## src/rtl/serial_adder.sv

```systemverilog
// rtl/serial_adder.sv - bit-serial LSB-first adder with IDLE/SHIFT/DONE control.
// Optional signed-overflow output enabled by defining SERIAL_ADDER_OVF_EN.
module serial_adder #(
  parameter int WIDTH = 8
) (
  input  logic             clk,
  input  logic             rst_n,
  input  logic             start,
  input  logic [WIDTH-1:0] a,
  input  logic [WIDTH-1:0] b,
  output logic             busy,
  output logic             done,
  output logic [WIDTH-1:0] sum,
  output logic             cout
`ifdef SERIAL_ADDER_OVF_EN
  ,
  output logic             ovf
`endif
);

  localparam int CW = $clog2(WIDTH + 1);

  typedef enum logic [1:0] {IDLE, SHIFT, DONE} state_t;

  state_t          state;
  logic [WIDTH-1:0] ra;
  logic [WIDTH-1:0] rb;
  logic [WIDTH-1:0] res;
  logic             carry;
  logic [CW-1:0]    cnt;

  logic h1, g1, s_bit, c_next, last_bit;

  // Two half-adder stages around the carry flop form one full-adder bit slice.
  always_comb begin
    h1       = ra[0] ^ rb[0];
    g1       = ra[0] & rb[0];
    s_bit    = h1 ^ carry;
    c_next   = g1 | (h1 & carry);
    last_bit = (cnt == CW'(WIDTH - 1));
  end

  always_ff @(posedge clk or negedge rst_n) begin
    if (!rst_n) begin
      state <= IDLE;
      ra    <= '0;
      rb    <= '0;
      res   <= '0;
      carry <= 1'b0;
      cnt   <= '0;
      busy  <= 1'b0;
      done  <= 1'b0;
      sum   <= '0;
      cout  <= 1'b0;
`ifdef SERIAL_ADDER_OVF_EN
      ovf   <= 1'b0;
`endif
    end else begin
      case (state)
        IDLE: begin
          if (start) begin
            ra    <= a;
            rb    <= b;
            carry <= 1'b0;
            cnt   <= '0;
            busy  <= 1'b1;
            state <= SHIFT;
          end
        end
        SHIFT: begin
          ra    <= ra >> 1;
          rb    <= rb >> 1;
          res   <= {s_bit, res[WIDTH-1:1]};
          carry <= c_next;
          cnt   <= cnt + CW'(1);
          if (last_bit) begin
            // Final bit: publish the assembled result together with the carry.
            sum   <= {s_bit, res[WIDTH-1:1]};
            cout  <= c_next;
`ifdef SERIAL_ADDER_OVF_EN
            ovf   <= carry ^ c_next;
`endif
            busy  <= 1'b0;
            done  <= 1'b1;
            state <= DONE;
          end
        end
        DONE: begin
          done  <= 1'b0;
          state <= IDLE;
        end
        default: begin
          busy  <= 1'b0;
          done  <= 1'b0;
          state <= IDLE;
        end
      endcase
    end
  end

endmodule

```

## config.mk

```make
export PLATFORM = ihp-sg13g2
export DESIGN_NAME = serial_adder
export DESIGN_NICKNAME = d
export VERILOG_FILES = /design/src/rtl/serial_adder.sv
export SDC_FILE = /design/constraint.sdc
export NUM_CORES = 1
export LEC_CHECK = 0
export ABC_AREA = 1
export BUFFER_PORTS_ARGS = -buffer_cell sg13g2_buf_2
export CORE_MARGIN = 20
export CORE_UTILIZATION = 55
export CTS_CLUSTER_SIZE = 5
export DETAILED_ROUTE_END_ITERATION = 7
export GPL_ROUTABILITY_DRIVEN = 0
export PLACE_DENSITY = 0.77
export SETUP_SLACK_MARGIN = 0.2
export SYNTH_ARGS = -nofsm -noshare
export SYNTH_HDL_FRONTEND = slang
export SYNTH_SLANG_ARGS = --single-unit
```

## constraint.sdc

```tcl
create_clock -name clk -period 1.4 [get_ports clk]
set_input_delay 0.14 -clock clk [delete_from_list [all_inputs] [get_ports clk]]
set_output_delay 0.14 -clock clk [all_outputs]
set_load 0.005 [all_outputs]
```

==> results of run 1 <==
-- report_power, final --
group / internal (µW) / switching, µW
Sequential: 2360 / 198
Combinational: 428 / 643
Clock: 251 / 267
Total: 3040 / 1110
-- sequential cells by signal (all words and copies together), names as in the netlist --
register  cells
ra            8
rb            8
sum           8
res           7
cnt           4
state         2
busy          1
carry         1
cout          1
done          1
-- final cells by class --
| class | instances | share of cell area, % |
|---|---|---|
| clock inverters | 7 | 1.01 |
| clock buffers | 9 | 3.47 |
| flip-flops and latches | 41 | 53.4 |
| repair buffers | 46 | 10.3 |
| inverters | 16 | 2.56 |
| multi-input cells | 136 | 29.3 |
-- cell usage after synthesis --
library cell and instances:
nand2_2 1, dfrbpq_1 41, inv_1 13, inv_2 2, nor2_2 2, nor2_1 21, nand2b_1 1, xnor2_1 2
nand2_1 61, o21ai_1 10, nand3_1 3, buf_4 2, buf_2 5, nor3_1 1, inv_4 1, buf_1 1
a21oi_1 34
-- layout by cell type, fill, tap and decap left out --
master    count
nand2_2       1
nand2b_1      1
xnor2_1       2
o21ai_1      10
nor2_1       21
inv_4         1
inv_2         2
nor3_1        1
dfrbpq_1     41
a21oi_1      34
buf_1        16
inv_1        20
nor2_2        2
buf_2        30
buf_4         9
nand3_1       3
nand2_1      61
-- cells by family (layout without fill, tap and decap cells) --
family	after synthesis	after routing	synth area share, %
AOI/OAI and AO/OA	44	44	12.1
xor gates and xnor gates	2	2	0.883
buffers and inverters	24	78	5.41
DFF	41	41	61.1
and+or+nand+nor	90	90	20.5
-- per-stage QoR --
| step | utilization (%) | worst slack, ns |
|---|---|---|
| detailed placement | 65.2 | 0.382 |
| floorplan | - | 0.634 |
| global placement | 65.2 | 0.410 |
| CTS | 68.2 | 0.359 |
| finish | 68.2 | 0.365 |
| global route | 68.2 | 0.253 |
-- worst min-delay path: cells and delay by family --
family | cells | cell delay, ns
buffers and inverters | 2 | 0.09
AOI/OAI and AO/OA | 1 | 0.06
-- routing by layer --
| metal | share of wire, % | vias up |
|---|---|---|
| Metal1 | - | 776 |
| Metal2 | 57 | 628 |
| Metal5 | 0 | - |
| Metal4 | 1.1 | 0 |
| Metal3 | 42 | 16 |
-- path summary, 6_finish.rpt --
path | start | to | depth (start not counted)
setup / recovery | state[0] | ra[5] | 5
hold reg to reg | res[1] | sum[0] | 2
min in group asynchronous | rst_n | cnt[1] | 1
setup reg to reg | state[0] | ra[5] | 5
hold / removal | a[7] | ra[7] | 3
max in group asynchronous | rst_n | ra[3] | 3
==> qor.txt, run 1 <==
Cell type with the largest total area after synthesis -> dfrbpq_1
Hold Buf Count CTS -> 0
Worst path max stage delay -> 0.21 ns
Vias in the first global route -> 1,506
HPWL Detailed -> 4.31 mm
Sequential area share after synthesis -> 61.1%
WHS -> 0.0927 ns
Top cells by area, synth -> dfrbpq_1, nand2_1, a21oi_1
Slew @ Worst Pin -> 0.232 ns
Finished Cell Area -> 3760 µm²
Register area -> 2010 µm²
FF+latch count, synth -> 41
Row cnt -> 19
Worst skew pair latency -> 0.22 ns
Worst-path clk slew -> 0.05 ns
Critical-path cell list -> o21ai_1, buf_1, buf_1, a21oi_1, a21oi_1
# diodes -> 0
DIE HEIGHT -> 117 µm
Pins Over Slew Limit -> 0
Die area -> 13,800 µm²
Metal2 Wirelength -> 3.16 mm
R2r setup slk -> 0.36 ns
Status -> complete, no violations
GRT overflow -> 0
Total chip power -> 4140 µW
Final non-filler cell total -> 255
Via Count -> 1,420
Clock sink count -> 41
Inserted Clock Buffers -> 9
GRT Total Usage -> 5.90%
Setup Buffers After CTS -> 0
Initial drt markers -> 64
Core Area -> 5520 µm²
Post-synth cell types -> 17
Setup TNS -> 0 ns
Worst path required time -> 1.49 ns
Clock buffer depth -> 2
Max-slew headroom -> 90.7%
Top Usage Layer GRT -> Metal2
RSZ-0062 raised after global routing -> false
Yosys warns -> 1
Metal2 Track Usage GR -> 15.3%
Post-Route WL -> 5.54 mm
DR pass1 iterations -> 4
Routed vias/inst -> 5.57
Crit path buf inv count -> 2
Resized cells post-CTS -> 0
GR Util Metal3 -> 9.07%
Worst Path Max Fanout -> 8
Die Width -> 117 µm
Fill count -> 278
Mapped Avg Cell Area -> 16.4 µm²
Static Leak -> 0.127 µW
Mapped Nets -> 220
Fmax achieved -> 966 MHz
Critical Path AT -> 1.13 ns
Routed wl Metal3 -> 2.33 mm
Post-Synthesis Cells -> 201
DRC Markers -> 0
Critical Path Sink Type -> flop
Inst Count DP -> 239
Hold Vio Cnt, Final -> 0
Initial antenna violation count -> 0
Share of cells above drive strength 1 -> 17.6%
Starting density of the core -> 59.6%
Metal4 wire len -> 59 µm
Fin Clk Skew -> 0.00421 ns
Port Buffer Count -> 29
Type of the worst min-delay path -> in -> reg
Max-fanout violation count -> 0
Post-Syn Area -> 3290 µm²
Worst path slowest cell -> dfrbpq_1
Final period utilization -> 73.9%
Area of the multi-input gates -> 1100 µm²
CTS tree -> done
Post-DRT Antenna Nets -> 0
Setup violations, final -> 0
Cell Pwr Density -> 1100 nW/µm²
Largest net degree at the start of global routing -> 9
Synth top area share -> 61.1%
Crit start category -> flop
Root Buffer -> buf_4
Final Critical Period -> 1.04 ns
Placed inst area -> 3590 µm²
Tap cells -> 0
First-pass GRT wire length -> 9.23 mm
Metal4 Resource Use GR -> 0%
VDD IR max -> 0.00898 V
Setup CP Type -> reg -> reg
Wire per inst -> 21.7 µm
Num ports -> 30
H-tree depth -> 3
Synthesis-to-layout area growth -> 14.5%
Delay-heaviest family, CP -> buffers and inverters
Reported max-cap violation count -> 0
Final net count -> 269
(Power assumes the default switching activity.)
==> run 2, diff against run 1 <==
Clock period 1.4 ns to 1 ns, I/O delays scaled along.
==> run 2 against run 1 <==
Compared with the run above: via count up 13%; maximum frequency up 20%; critical path depth unchanged; clock-buffer cell count unchanged; setup slack worse by 0.23 ns; first-iteration DRC count up 95%; worst hold slack worse by 0.047 ns; highest routed layer unchanged.
==> qor.txt, run 2 (synthesized netlist as in run 1, its figures left out) <==
Pins Over Slew Limit -> 0
Worst Path Max Fanout -> 6
# diodes -> 0
Type of the worst min-delay path -> in -> reg
Via Count -> 1,598
VDD IR max -> 0.0177 V
Final net count -> 294
Critical Path AT -> 0.95 ns
Worst path max stage delay -> 0.21 ns
Delay-heaviest family, CP -> compound AO/OA/AOI/OAI gates
DR pass1 iterations -> 4
Critical path's most frequent cell -> a21oi_1
WHS Path Cells -> 3
Post-DRT Antenna Nets -> 0
Synthesis-to-layout area growth -> 33.3%
Crit path buf inv count -> 2
Finished Cell Area -> 4380 µm²
Metal4 wire len -> 116 µm
DIE HEIGHT -> 117 µm
DRC Markers -> 0
Worst skew pair latency -> 0.22 ns
Cell Pwr Density -> 1550 nW/µm²
Setup CP Type -> reg -> reg
Routed vias/inst -> 5.71
Wire per inst -> 24.0 µm
Max-fanout violation count -> 0
Worst r2r src -> state[0]
GRT overflow -> 0
Vias in the first global route -> 1,547
Fin Clk Skew -> 0.00398 ns
Post-Route WL -> 6.72 mm
Row cnt -> 19
Metal2 Wirelength -> 4.00 mm
Tap cells -> 0
Largest net degree at the start of global routing -> 9
R2R cell count -> 5
Status -> complete, no violations
Final period utilization -> 86.0%
Clock buffer depth -> 2
Worst path slowest cell -> dfrbpq_2
Reported max-cap violation count -> 0
Die area -> 13,800 µm²
Critical-path cell list -> o21ai_1, buf_2, buf_8, a21oi_1, a21oi_1
Max-slew headroom -> 90.6%
CTS tree -> done
Critical Path Sink Type -> flop
Top Registers -> ra (8), rb (8), sum (8)
Most frequent cells in the layout -> buf_2, dfrbpq_1, nand2_1, nand2_2, buf_1
Num ports -> 30
Routed wl Metal3 -> 2.61 mm
Worst path required time -> 1.09 ns
Setup TNS -> 0 ns
H-tree depth -> 3
Fmax achieved -> 1160 MHz
Static Leak -> 0.105 µW
Worst-path clk slew -> 0.04 ns
Root Buffer -> buf_4
GRT Total Usage -> 6.38%
Setup violations, final -> 0
Share of cells above drive strength 1 -> 43.6%
R2r setup slk -> 0.14 ns
WHS Endpoint -> rb[7]
Initial drt markers -> 125
Worst hold path startpoint -> b[7]
Placed inst area -> 3650 µm²
Initial antenna violation count -> 0
Final Critical Period -> 0.860 ns
First-pass GRT wire length -> 9.85 mm
Starting density of the core -> 59.6%
Port Buffer Count -> 29
RSZ-0062 raised after global routing -> true
Die Width -> 117 µm
Inserted Clock Buffers -> 9
HPWL Detailed -> 4.37 mm
Clock sink count -> 41
FF-to-FF End -> rb[0]
Most common cell after layout, fill and taps aside -> buf_2
Core Area -> 5520 µm²
Hold Vio Cnt, Final -> 0
Crit start category -> flop
Slew @ Worst Pin -> 0.237 ns
==> run 2: cell types whose count changed in the layout (fill, tap and decap cells not counted), sizes merged <==
cell,previous run,this run
buf,55,80
==> run 2: metrics by stage <==
step	total power (µW)	utilization [%]	setup WS, ns	std cells	hold slack, ns
after floorplan	4570	-	0.234	201	0.197
after global placement	5020	66.1	0.0955	244	0.269
after detailed placement	5160	66.1	0.0800	244	0.272
after CTS	6110	72.6	0.182	273	0.0358
after global routing	7160	79.4	0.0870	280	0.0353
final	6800	79.4	0.140	280	0.0461
==> run 2: timing repair <==
action | CTS | global route
endpoints found under the setup margin | 31 | 36
pin swaps | 8 | 19
endpoints found under the hold margin | 0 | 0
hold buffers | 0 | 0
resized for setup | 23 | 63
setup buffers | 13 | 7
==> run 2: cell type report <==
type                            count  area, µm²
Sequential cell                    41       2020
Clock buffer                        9        131
Timing Repair Buffer               71        767
Clock inverter                      7       38.1
Multi-Input combinational cell    136       1330
Inverter                           16        102
Fill cell                         221       1130
==> run 2: worst max path at each step <==
stage / from / to / slack, ns / cells past startpoint
2_1_floorplan: state[0] / ra[1] / 0.23 / 6
3_3_place_gp: cnt[0] / sum[7] / 0.1 / 7
3_5_place_dp: cnt[0] / sum[3] / 0.08 / 7
4_1_cts: state[1] / res[3] / 0.18 / 5
5_1_grt: state[0] / rb[0] / 0.09 / 5
6_report: state[0] / rb[0] / 0.14 / 5
==> run 2: worst register-to-register path, stage delays in order (launching register included) <==
cell	delay, ns
dfrbpq_2	0.21
o21ai_1	0.13
buf_2	0.14
buf_8	0.10
a21oi_1	0.05
a21oi_1	0.10
==> run 2: report_power, final <==
part / switching [µW] / internal, µW / total, µW
sequential: 335 / 3310 / 3650
combinational: 1270 / 1160 / 2430
clock: 369 / 351 / 720
total: 1970 / 4820 / 6800
==> run 2: per-layer routing <==
metal	up-vias	share of wire, %	track usage, %
Metal2	742	59	16.9
Metal1	825	-	-
Metal5	-	0	0
Metal4	0	1.7	0
Metal3	31	39	9.56
